<file path="src/rtl/measure_pkg.sv">
// Shared constants and state encoding for the DAC write path.
package measure_pkg;

   localparam int         DAC_CODE_WIDTH = 16;
   localparam int         DAC_DATA_WIDTH = 24;
   localparam logic [7:0] DAC_CMD        = 8'h00;

   typedef enum logic [2:0] {
      ST_IDLE      = 3'd0,
      ST_LAUNCH    = 3'd1,
      ST_WAIT_BUSY = 3'd2,
      ST_WAIT_DONE = 3'd3,
      ST_ACK       = 3'd4
   } dac_arb_state_t;

   // Index following idx, wrapping back to 0 at n.
   function automatic int rr_next(input int idx, input int n);
      return (idx + 1 >= n) ? 0 : idx + 1;
   endfunction

endpackage

</file>
<file path="src/rtl/rr_arbiter.sv">
// Combinational round-robin pick: first asserted request at or after the
// pointer, searching upward and wrapping modulo N_REQ.
module rr_arbiter #(
   parameter  int N_REQ = 3,
   localparam int IDX_W = (N_REQ > 1) ? $clog2(N_REQ) : 1
) (
   input  logic [N_REQ-1:0] req_i,
   input  logic [IDX_W-1:0] ptr_i,
   output logic [IDX_W-1:0] grant_o,
   output logic             valid_o
);

   // Scan N_REQ positions starting at the pointer; keep the first hit.
   always_comb begin
      int idx;
      grant_o = '0;
      valid_o = 1'b0;
      idx     = 0;
      for (int off = 0; off < N_REQ; off++) begin
         idx = (int'(ptr_i) + off) % N_REQ;
         if (req_i[idx] && !valid_o) begin
            valid_o = 1'b1;
            grant_o = IDX_W'(idx);
         end
      end
   end

endmodule

</file>
<file path="src/rtl/dac_write_arbiter.sv">
// Arbitrates DAC threshold writes from several requesters onto one SPI
// master: latches the winning code, strobes one write, tracks the SPI
// busy/ready handshake with a per-phase timeout, and acks the requester.
module dac_write_arbiter
   import measure_pkg::*;
#(
   parameter  int         N_REQ          = 3,
   parameter  int         CODE_WIDTH     = DAC_CODE_WIDTH,
   parameter  int         DATA_WIDTH     = DAC_DATA_WIDTH,
   parameter  logic [7:0] DAC_CMD        = measure_pkg::DAC_CMD,
   parameter  int         TIMEOUT_CYCLES = 1024,
   localparam int         SRC_W          = (N_REQ > 1) ? $clog2(N_REQ) : 1
) (
   input  logic                        clk_i,
   input  logic                        arst_ni,
   input  logic [N_REQ-1:0]            req_i,
   input  logic [N_REQ*CODE_WIDTH-1:0] code_i,
   output logic [N_REQ-1:0]            ack_o,
   output logic                        busy_o,
   output logic [DATA_WIDTH-1:0]       spi_data_o,
   output logic                        spi_wre_o,
   input  logic                        spi_rdy_i,
   output logic [CODE_WIDTH-1:0]       last_code_o,
   output logic [SRC_W-1:0]            last_src_o,
   output logic                        timeout_err_o,
   input  logic                        err_clr_i
);

   localparam int CNT_W = $clog2(TIMEOUT_CYCLES + 1);

   // Command byte in the top bits, code in the bottom bits, zeros between.
   function automatic logic [DATA_WIDTH-1:0] build_frame(input logic [CODE_WIDTH-1:0] code);
      logic [DATA_WIDTH-1:0] f;
      f                     = '0;
      f[DATA_WIDTH-1 -: 8]  = DAC_CMD;
      f[CODE_WIDTH-1:0]     = code;
      return f;
   endfunction

   dac_arb_state_t        state_q, state_d;
   logic [SRC_W-1:0]      grant_q, grant_d;
   logic [SRC_W-1:0]      ptr_q, ptr_d;
   logic [DATA_WIDTH-1:0] data_q, data_d;
   logic [CODE_WIDTH-1:0] last_code_q, last_code_d;
   logic [SRC_W-1:0]      last_src_q, last_src_d;
   logic                  err_q, err_d;
   logic [CNT_W-1:0]      cnt_q, cnt_d;

   logic [SRC_W-1:0]      arb_grant;
   logic                  arb_valid;
   logic                  phase_expired;
   logic                  timeout_hit;

   rr_arbiter #(
      .N_REQ (N_REQ)
   ) u_rr_arbiter (
      .req_i   (req_i),
      .ptr_i   (ptr_q),
      .grant_o (arb_grant),
      .valid_o (arb_valid)
   );

   // The current wait phase has used up its cycle budget.
   assign phase_expired = (cnt_q == CNT_W'(TIMEOUT_CYCLES - 1));

   // Next-state, grant/pointer/frame latching, completion and error logic.
   always_comb begin
      state_d     = state_q;
      grant_d     = grant_q;
      ptr_d       = ptr_q;
      data_d      = data_q;
      last_code_d = last_code_q;
      last_src_d  = last_src_q;
      err_d       = err_q;
      cnt_d       = '0;
      timeout_hit = 1'b0;

      if (err_clr_i) begin
         err_d = 1'b0;
      end

      unique case (state_q)
         ST_IDLE: begin
            if (arb_valid && spi_rdy_i) begin
               state_d = ST_LAUNCH;
               grant_d = arb_grant;
               ptr_d   = SRC_W'(rr_next(int'(arb_grant), N_REQ));
               data_d  = build_frame(code_i[int'(arb_grant)*CODE_WIDTH +: CODE_WIDTH]);
            end
         end
         ST_LAUNCH: begin
            state_d = ST_WAIT_BUSY;
         end
         ST_WAIT_BUSY: begin
            if (!spi_rdy_i) begin
               state_d = ST_WAIT_DONE;
            end else if (phase_expired) begin
               state_d     = ST_ACK;
               timeout_hit = 1'b1;
            end else begin
               cnt_d = cnt_q + 1'b1;
            end
         end
         ST_WAIT_DONE: begin
            if (spi_rdy_i) begin
               state_d     = ST_ACK;
               last_code_d = data_q[CODE_WIDTH-1:0];
               last_src_d  = grant_q;
            end else if (phase_expired) begin
               state_d     = ST_ACK;
               timeout_hit = 1'b1;
            end else begin
               cnt_d = cnt_q + 1'b1;
            end
         end
         ST_ACK: begin
            state_d = ST_IDLE;
         end
         default: begin
            state_d = ST_IDLE;
         end
      endcase

      // A fresh timeout overrides a clear arriving in the same cycle.
      if (timeout_hit) begin
         err_d = 1'b1;
      end
   end

   // State and datapath registers; reset aborts any frame in flight.
   always_ff @(posedge clk_i or negedge arst_ni) begin
      if (!arst_ni) begin
         state_q     <= ST_IDLE;
         grant_q     <= '0;
         ptr_q       <= '0;
         data_q      <= build_frame('0);
         last_code_q <= '0;
         last_src_q  <= '0;
         err_q       <= 1'b0;
         cnt_q       <= '0;
      end else begin
         state_q     <= state_d;
         grant_q     <= grant_d;
         ptr_q       <= ptr_d;
         data_q      <= data_d;
         last_code_q <= last_code_d;
         last_src_q  <= last_src_d;
         err_q       <= err_d;
         cnt_q       <= cnt_d;
      end
   end

   // One-hot ack for the granted requester, only while in ACK.
   always_comb begin
      ack_o = '0;
      for (int i = 0; i < N_REQ; i++) begin
         ack_o[i] = (state_q == ST_ACK) && (grant_q == SRC_W'(i));
      end
   end

   assign busy_o        = (state_q != ST_IDLE);
   assign spi_wre_o     = (state_q == ST_LAUNCH);
   assign spi_data_o    = data_q;
   assign last_code_o   = last_code_q;
   assign last_src_o    = last_src_q;
   assign timeout_err_o = err_q;

endmodule

</file>
<file path="config.mk">
export PLATFORM = asap7
export DESIGN_NAME = dac_write_arbiter
export DESIGN_NICKNAME = d
export VERILOG_FILES = /design/src/rtl/measure_pkg.sv /design/src/rtl/rr_arbiter.sv /design/src/rtl/dac_write_arbiter.sv
export SDC_FILE = /design/constraint.sdc
export NUM_CORES = 1
export LEC_CHECK = 0
export BUFFER_PORTS_ARGS = -buffer_cell BUFx2_ASAP7_75t_R
export CELL_PAD_IN_SITES_DETAIL_PLACEMENT = 1
export CELL_PAD_IN_SITES_GLOBAL_PLACEMENT = 1
export CORE_ASPECT_RATIO = 1.1
export CORE_MARGIN = 2
export CORE_UTILIZATION = 40
export CORNER = WC
export DETAILED_ROUTE_END_ITERATION = 10
export GPL_TIMING_DRIVEN = 0
export PLACE_DENSITY = 0.91
export RECOVER_POWER = 100
export REMOVE_ABC_BUFFERS = 1
export SYNTH_ARGS = -nofsm -noshare
export SYNTH_HDL_FRONTEND = slang
export SYNTH_HIERARCHICAL = 1
export SYNTH_MINIMUM_KEEP_SIZE = 0
export SYNTH_SLANG_ARGS = --single-unit
</file>
<file path="constraint.sdc">
# times in ps, capacitances in fF
create_clock -name clk_i -period 590 [get_ports clk_i]
set_input_delay 29.5 -clock clk_i [delete_from_list [all_inputs] [get_ports clk_i]]
set_output_delay 29.5 -clock clk_i [all_outputs]
set_load 5 [all_outputs]
</file>
==> run metrics, run 1 <==
die area 201 µm²; Worst Clk Skew 11.4 ps; Worst R2R Start ptr_q[1]$_DFFE_PN0P_; Die X 13.7 µm; RSZ-0062 raised after global routing false; hold path cells 5; #FFs+latches synth 53; post-CTS setup buffers 0; CP max-delay cell DFFASRHQNx1; largest net degree at the start of global routing 31; WP data arrival 603 ps; Initial Util 42.0%; endpoint type of the worst setup path register; Post-Syn Instances 296; Final min period 539 ps; routed len/inst 2.15 µm; synthesized area per cell 0.140 µm²; CTS sink cnt 53; global-route wire length before repair 1.80 mm; Pre-Repair DR Iteration Count 4; most common cell after layout, fill and taps aside BUFx2; Hold Startpoint err_clr_i; RD Place Congestion 0.537; Final Hold Violating Endpoints 0; Buf+Inv Stages, Crit Path 3; clock slew at reported path FFs 76 ps; reg2reg setup slack 51 ps; largest family of logic cells by synthesized area compound AO/OA/AOI/OAI gates; Final Cycle Share 91.4%; worst vdd ir 3.10 mV; unique cell type count in the Yosys netlist 27; antenna diode count 0; worst skew pair latency 88 ps; r2r endpoint spi_data_o[8]$_DFFE_PN0P_; fin nets 520; Core ar. 98.6 µm²; root buf cell BUFx2; DR DRC count 0; Worst R2R Path Depth 8; H-tree level count 2; WL final 1.17 mm; CTS tree built; worst hold path type input pin to register; synth warn 33; IO Pins 103; IO buf count 94; Max transition margin 28.7%; die height 14.7 µm; Final Max Tran Viols 0; CP max stage delay 101 ps; Peak Freq 1850 MHz; Clock Path Buffers 2; via/cell ratio 6.31; area delta synth->final 30.8%; post-synthesis compound-gate area fraction 20.6%; vias in the first global route 3372; CP max FO 18; Seq/Total Area, Yosys 48.5%; Congestion Overflow GR 0; leakage 503 nW; number of max-cap violations 0; post-synthesis cell area 41.5 µm²; XOR/XNOR share of the synthesized area 1.93%; Post-Layout Cell Count 542; DP Cell Count 505; vias post-DR 3421; global-route usage over all layers 6.89%; FP Rows 38; commonest cells after routing, fill and taps aside BUFx2 (134), DFFASRHQNx1 (53), TIEHIx1 (53), INVx1 (49), OA21x2 (31); critical path class register to register; CTS Buf Count 5; startpoint types register; initial DRC count 104; Setup TNS 0 ps; status finished clean; top cell family by delay on the critical path simple AND/OR/NAND/NOR gates; Worst EP required 653 ps; simple-gate share of the synthesized area 18.7%; Final ANT Viol Nets 0; Hold Path End timeout_err_o$_DFFE_PN0P_; HPWL after DPL 862 µm; CP Cell Sequence INVx1 > INVx1 > AND3x1 > OA21x2 > INVx2 > AND2x2 > AND2x2 > AO221x1; Least-Margin Pin Slew 228 ps; layout cell share with drive strength beyond 1 44.4%; Adder-Cell Fraction of Synth Area 0%; final setup fails 0; PwrDens 7560 nW/µm²
worst register-to-register path, stage by stage (launching register included):
cell and delay [ps]:
DFFASRHQNx1 101, INVx1 39, INVx1 31, AND3x1 31, OA21x2 69, INVx2 72
AND2x2 72, AND2x2 56, AO221x1 46
metrics by stage:
| step | cell area [µm²] | hold WS [ps] | power (W) | setup WS (ps) | util, % |
|---|---|---|---|---|---|
| 6_report | 54.3 | 7.43 | 0.000410 | 50.5 | 55.0 |
| 5_1_grt | 54.3 | 3.29 | 0.000426 | 29.2 | 55.0 |
| 4_1_cts | 54.8 | 3.87 | 0.000414 | 48.3 | 55.6 |
| 3_5_place_dp | 52.1 | 44.2 | 0.000376 | 3.57 | 52.8 |
| 3_3_place_gp | 51.1 | 44.1 | 0.000369 | 11.4 | 51.9 |
| 2_1_floorplan | 42.1 | 1.25 | 0.000313 | 89.4 | - |
routing by layer:
| metal | wire (µm) | part of all wire, % | GRT usage [%] | vias to the layer above |
|---|---|---|---|---|
| M7 | 0 | 0 | 0 | - |
| M6 | 0 | 0 | 0 | 0 |
| M5 | 72 | 6.2 | 2.95 | 0 |
| M4 | 102 | 8.7 | 2.14 | 61 |
| M3 | 606 | 52 | 15.3 | 233 |
| M2 | 385 | 33 | 13.0 | 1877 |
| M1 | - | - | - | 1250 |
cells by family after synthesis:
group,after synthesis
buffers and inverters,75
AO/OA/AOI/OAI,78
other,2
AND/OR/NAND/NOR,83
flip-flops,53
XOR/XNOR,5
cells in the mapped netlist:
master	n	share of area, %
NAND3x2	1	0.70
OR3x1	6	1.3
XOR2x2	4	1.5
OR4x2	1	0.28
BUFx6f	2	0.70
DFFASRHQNx1	53	48
OR5x1	1	0.28
TIEHIx1	1	0.11
AND4x1	5	1.2
INVx1	50	5.3
NAND3x1	1	0.39
OR5x2	2	0.63
NAND2x1	20	4.2
AND2x2	26	5.5
AO21x1	21	4.4
AOI21x1	1	0.28
OR2x2	1	0.21
OAI22x1	2	0.70
OA21x2	31	7.6
OAI21x1	4	1.1
XNOR2x2	1	0.39
AND3x1	18	3.8
OR4x1	1	0.25
OA211x2	3	0.84
AO221x1	16	5.6
TIELOx1	1	0.11
BUFx2	23	4.0
power by group:
| group | internal (W) | switching (W) | total, W |
|---|---|---|---|
| registers | 0.000124 | 0.0000216 | 0.000146 |
| clock network | 0.00000971 | 0.0000267 | 0.0000364 |
| logic | 0.0000956 | 0.000132 | 0.000228 |
final cells by class:
| type | count | area [µm²] |
|---|---|---|
| Inverter | 50 | 2.20 |
| Fill cell | 758 | 44.4 |
| Tap cell | 76 | 2.22 |
| Tie cell | 61 | 2.67 |
| Timing Repair Buffer | 128 | 9.33 |
| Clock buffer | 6 | 0.437 |
| Multi-Input combinational cell | 166 | 17.1 |
| Sequential cell | 53 | 20.1 |
| Clock inverter | 2 | 0.175 |
what timing repair did:
action / 4_1_cts / 5_1_grt
setup endpoints to repair: 5 / 0
hold buffers: 29 / 0
resized for setup: 1 / 0
endpoints found under the hold margin: 40 / 0
worst max path at each step:
stage                     depth (start not counted)                         end                  from  slack (ps)
final                                             8   spi_data_o[8]$_DFFE_PN0P_  ptr_q[1]$_DFFE_PN0P_          51
after global routing                              8   spi_data_o[8]$_DFFE_PN0P_  ptr_q[1]$_DFFE_PN0P_          29
after CTS                                         8   spi_data_o[8]$_DFFE_PN0P_  ptr_q[1]$_DFFE_PN0P_          48
after detailed placement                          8   spi_data_o[3]$_DFFE_PN0P_  ptr_q[1]$_DFFE_PN0P_           4
after global placement                            8   spi_data_o[4]$_DFFE_PN0P_  ptr_q[1]$_DFFE_PN0P_          11
after floorplan                                   8  spi_data_o[10]$_DFFE_PN0P_  ptr_q[1]$_DFFE_PN0P_          89
registers in the layout, summed over array words and instances, names as in the netlist:
name           count
state_q            3
ptr_q              2
spi_data_o        16
last_code_o       16
cnt_q             11
grant_q            2
timeout_err_o      1
last_src_o         2
Power figures use the tool's default switching activity.
==> run 2: changes to the inputs <==
--- a/config.mk
+++ b/config.mk
@@ -14,6 +14,7 @@
 export CORNER = WC
 export DETAILED_ROUTE_END_ITERATION = 10
 export GPL_TIMING_DRIVEN = 0
+export HOLD_SLACK_MARGIN = 5.0
 export PLACE_DENSITY = 0.91
 export RECOVER_POWER = 100
 export REMOVE_ABC_BUFFERS = 1
==> constraint.sdc (replaced) <==
# times in ps, capacitances in fF
create_clock -name clk_i -period 590 [get_ports clk_i]
set_input_delay 59 -clock clk_i [delete_from_list [all_inputs] [get_ports clk_i]]
set_output_delay 59 -clock clk_i [all_outputs]
set_load 5 [all_outputs]
==> run metrics, run 2 (synthesized netlist as in run 1, its figures left out) <==
endpoint type of the worst setup path register; Worst R2R Start ptr_q[1]$_DFFE_PN0P_; worst vdd ir 3.06 mV; Core ar. 98.6 µm²; worst skew pair latency 88 ps; Max transition margin 30.9%; critical path class register to register; antenna diode count 0; Pre-Repair DR Iteration Count 4; Final Cycle Share 91.8%; WL final 1.11 mm; cell-internal power 0.000228 W; RSZ-0062 raised after global routing false; clock share of power 8.9%; Final min period 542 ps; Least-Margin Pin Slew 221 ps; Final ANT Viol Nets 0; fin nets 503; reg2reg setup slack 48 ps; global-route usage over all layers 6.54%; Setup TNS 0 ps; RD Place Congestion 0.537; largest net degree at the start of global routing 31; layout cell share with drive strength beyond 1 42.3%; worst hold path type input pin to register; M3 Wirelength 553 µm; M4 routed WL 95 µm; Seq pwr share 35.8%; die area 201 µm²; vias post-DR 3306; Worst Clk Skew 11.4 ps; Comb pwr share 55.3%; vias in the first global route 3268; WP data arrival 603 ps; CTS Buf Count 5; IO buf count 94; root buf cell BUFx2; Initial Util 42.0%; commonest cells after routing, fill and taps aside BUFx2 (117), DFFASRHQNx1 (53), TIEHIx1 (53), INVx1 (49), OA21x2 (31); r2r endpoint spi_data_o[8]$_DFFE_PN0P_; global-route wire length before repair 1.71 mm; startpoint types register; Switch Pwr 0.000178 W; CTS sink cnt 53; clock slew at reported path FFs 75 ps; CP max FO 18; worst hold slack 13.8 ps; H-tree level count 2; die height 14.7 µm; routed len/inst 2.11 µm; Hold Path End spi_data_o[14]$_DFFE_PN0P_; Worst EP required 651 ps; PwrDens 7670 nW/µm²; CTS tree built; initial DRC count 108; area delta synth->final 27.8%; IO Pins 103; status finished clean; Peak Freq 1850 MHz; Congestion Overflow GR 0; FP Rows 38; Clock Path Buffers 2; number of max-cap violations 0; Die X 13.7 µm; DR DRC count 0; most common cell after layout, fill and taps aside BUFx2; leakage 485 nW; via/cell ratio 6.30; Worst R2R Path Depth 8; HPWL after DPL 862 µm; final setup fails 0; Final Hold Violating Endpoints 0; Switching Share 43.7%; wire length on M2 378 µm; Hold Startpoint code_i[30]; Final Max Tran Viols 0; hold path cells 3
## run 2: critical path, cell delays in order, from the launching register on
cell	delay, ps
DFFASRHQNx1	101
INVx1	39
INVx1	31
AND3x1	30
OA21x2	67
INVx2	72
AND2x2	72
AND2x2	56
AO221x1	45
## run 2: per-stage QoR
stage / power (W) / instances / util (%) / cell area [µm²] / setup WS [ps]
after floorplan: 0.000313 / 330 / - / 42.1 / 89.4
after global placement: 0.000369 / 500 / 51.9 / 51.1 / 11.4
after detailed placement: 0.000376 / 505 / 52.8 / 52.1 / 3.57
after CTS: 0.000413 / 524 / 54.2 / 53.5 / 48.3
after global routing: 0.000423 / 525 / 53.8 / 53.0 / 28.5
final: 0.000407 / 525 / 53.8 / 53.0 / 48.5
## run 2: how the worst max path moves through the flow
stage | end | startpoint | slack [ps]
4_1_cts | spi_data_o[8]$_DFFE_PN0P_ | ptr_q[1]$_DFFE_PN0P_ | 48
3_3_place_gp | spi_data_o[4]$_DFFE_PN0P_ | ptr_q[1]$_DFFE_PN0P_ | 11
6_report | spi_data_o[8]$_DFFE_PN0P_ | ptr_q[1]$_DFFE_PN0P_ | 48
5_1_grt | spi_data_o[8]$_DFFE_PN0P_ | ptr_q[1]$_DFFE_PN0P_ | 28
3_5_place_dp | spi_data_o[3]$_DFFE_PN0P_ | ptr_q[1]$_DFFE_PN0P_ | 4
2_1_floorplan | spi_data_o[10]$_DFFE_PN0P_ | ptr_q[1]$_DFFE_PN0P_ | 89
## run 2: what timing repair did
item	4_1_cts	5_1_grt
endpoints found under the setup margin	5	0
hold endpoints to repair	30	1
hold buffers	11	1
setup buffers	0	0
gates resized for setup	1	0
## run 2: power groups by stage
stage	Sequential [W]	Combinational, W	Clock [W]
finish	0.000146	0.000225	0.0000362
global route	0.000148	0.000236	0.0000391
CTS	0.000146	0.000230	0.0000369
detailed placement	0.000148	0.000228	0
global placement	0.000147	0.000222	0
floorplan	0.000145	0.000168	0
## run 2: final cells by class
type                            instances  area (µm²)
Fill cell                             752        45.6
Sequential cell                        53        20.1
Multi-Input combinational cell        166        17.1
Timing Repair Buffer                  111        8.09
Tie cell                               61        2.67
Tap cell                               76        2.22
Inverter                               50        2.20
Clock buffer                            6       0.437
Clock inverter                          2       0.175
## run 2: per-layer routing
metal  share of wire (%)  track usage (%)  vias to the layer above
M4                   8.6             2.17                       63
M6                     0                0                        0
M2                    34             12.6                     1819
M5                   7.3             3.24                        0
M3                    50             13.8                      208
M1                     -                -                     1216
M7                     0                0                        -
==> run 3: changes to the inputs <==
--- a/config.mk
+++ b/config.mk
@@ -9,13 +9,12 @@
 export CELL_PAD_IN_SITES_DETAIL_PLACEMENT = 1
 export CELL_PAD_IN_SITES_GLOBAL_PLACEMENT = 1
 export CORE_ASPECT_RATIO = 1.1
-export CORE_MARGIN = 2
-export CORE_UTILIZATION = 40
+export CORE_UTILIZATION = 37
 export CORNER = WC
 export DETAILED_ROUTE_END_ITERATION = 10
 export GPL_TIMING_DRIVEN = 0
 export HOLD_SLACK_MARGIN = 5.0
-export PLACE_DENSITY = 0.91
+export PLACE_DENSITY = 0.89
 export RECOVER_POWER = 100
 export REMOVE_ABC_BUFFERS = 1
 export SYNTH_ARGS = -nofsm -noshare
==> constraint.sdc (replaced) <==
# times in ps, capacitances in fF
create_clock -name clk_i -period 450 [get_ports clk_i]
set_input_delay 45 -clock clk_i [delete_from_list [all_inputs] [get_ports clk_i]]
set_output_delay 45 -clock clk_i [all_outputs]
set_load 5 [all_outputs]
==> run metrics, run 3 (synthesized netlist as in run 1, its figures left out) <==
Post-Layout Cell Count 546; worst skew pair latency 86 ps; most common cell after layout, fill and taps aside BUFx2; layout cell share with drive strength beyond 1 45.5%; Final Cycle Share 99.0%; Comb pwr share 56.4%; DR DRC count 0; Final Max Tran Viols 0; final setup fails 0; antenna diode count 0; H-tree level count 2; Worst EP required 509 ps; Hold Startpoint code_i[30]; vias in the first global route 3343; Core ar. 108 µm²; CTS sink cnt 53; die height 13.1 µm; WL final 1.04 mm; cell-internal power 0.000319 W; WP data arrival 504 ps; HPWL after DPL 762 µm; Initial Util 38.2%; PwrDens 10100 nW/µm²; area delta synth->final 33.5%; final instance area 55.3 µm²; worst hold path type input pin to register; endpoint type of the worst setup path register; Least-Margin Pin Slew 143 ps; die area 158 µm²; Switch Pwr 0.000239 W; CP max FO 5; DP Cell Count 510; status finished clean; FP Rows 40; final core occ 51.0%; leakage 533 nW; vias post-DR 3363; number of max-cap violations 0; root buf cell BUFx4; via/cell ratio 6.16; Clock Path Buffers 2; commonest cells after routing, fill and taps aside BUFx2 (119), DFFASRHQNx1 (53), TIEHIx1 (53), INVx1 (47), OA21x2 (31); global-route usage over all layers 7.91%; Max transition margin 55.3%; worst vdd ir 3.72 mV; global-route wire length before repair 1.63 mm; Switching Share 42.8%; clock slew at reported path FFs 46 ps; Pre-Repair DR Iteration Count 4; Final min period 445 ps; Worst Clk Skew 7.35 ps; IO Pins 103; Worst R2R Start cnt_q[0]$_DFF_PN0_; Seq pwr share 33.8%; IO buf count 94; initial DRC count 84; Final Hold Violating Endpoints 0; Die X 12.1 µm; largest net degree at the start of global routing 22; Critical Path Source cnt_q[0]$_DFF_PN0_; Placement Cell Area 52.4 µm²; CTS tree built; fin nets 520; overall power 0.000558 W; routed len/inst 1.91 µm; CTS Buf Count 5; Peak Freq 2250 MHz; clock share of power 9.8%; Final ANT Viol Nets 0; critical path class register to register; # fillers 792; Congestion Overflow GR 0; RD Place Congestion 0.557; startpoint types register
-- run 3: worst paths after layout --
path / to / slack, ps / cells past startpoint
max: state_q[2]$_DFFE_PN0P_ / 5 / 4
min: spi_data_o[14]$_DFFE_PN0P_ / 13 / 3
max reg2reg: state_q[2]$_DFFE_PN0P_ / 5 / 4
min reg2reg: timeout_err_o$_DFFE_PN0P_ / 83 / 1
max in group asynchronous: last_code_o[9]$_DFFE_PN0P_ / 269 / 5
min in group asynchronous: cnt_q[8]$_DFF_PN0_ / 36 / 4
-- run 3: per-stage QoR --
| stage | worst slack (ps) | hold slack, ps | TNS, ps |
|---|---|---|---|
| after global routing | -2.10 | 10.2 | -4.61 |
| final | 4.58 | 12.9 | 0 |
| after detailed placement | -131 | 57.0 | -2102 |
| after global placement | -122 | 59.6 | -3606 |
| after floorplan | -50.6 | 16.8 | -1282 |
| after CTS | 1.37 | 11.9 | 0 |
-- run 3: worst max-delay path, cell delays in order (launching register included) --
cell and delay (ps):
DFFASRHQNx1 107, OR4x2 89, OR5x2 95, OR5x2 97
NAND3x2 30
-- run 3: final cells by class --
cell class,instances,area (µm²),share of cell area [%]
clock buffers,5,0.510,0.922
well taps,80,2.33,4.21
repair buffers,128,9.81,17.7
clock inverters,3,0.262,0.474
tie cells,61,2.67,4.82
flip-flops and latches,53,20.1,36.3
inverters,50,2.27,4.11
multi-input cells,166,17.4,31.4
-- run 3: power by group through the flow --
stage	Combinational (W)	Sequential (W)	Clock, W
after CTS	0.000307	0.000189	0.0000557
after floorplan	0.000221	0.000190	0
after global placement	0.000289	0.000193	0
after global routing	0.000328	0.000192	0.0000587
final	0.000314	0.000189	0.0000549
after detailed placement	0.000296	0.000194	0
-- run 3: timing repair --
action	4_1_cts	5_1_grt
resized for setup	6	4
setup buffers	10	6
endpoints found under the hold margin	24	0
hold buffers	12	0
cloned	0	0
endpoints found under the setup margin	25	28
pin swaps	1	0
-- run 3: routing by layer --
metal	wire [µm]	part of all wire (%)	up-vias	global-route usage [%]
M7	0	0	-	0
M6	0	0	0	0
M4	92	8.8	71	1.52
M2	360	35	1822	16.8
M3	521	50	221	16.9
M1	-	-	1249	-
M5	67	6.4	0	3.41
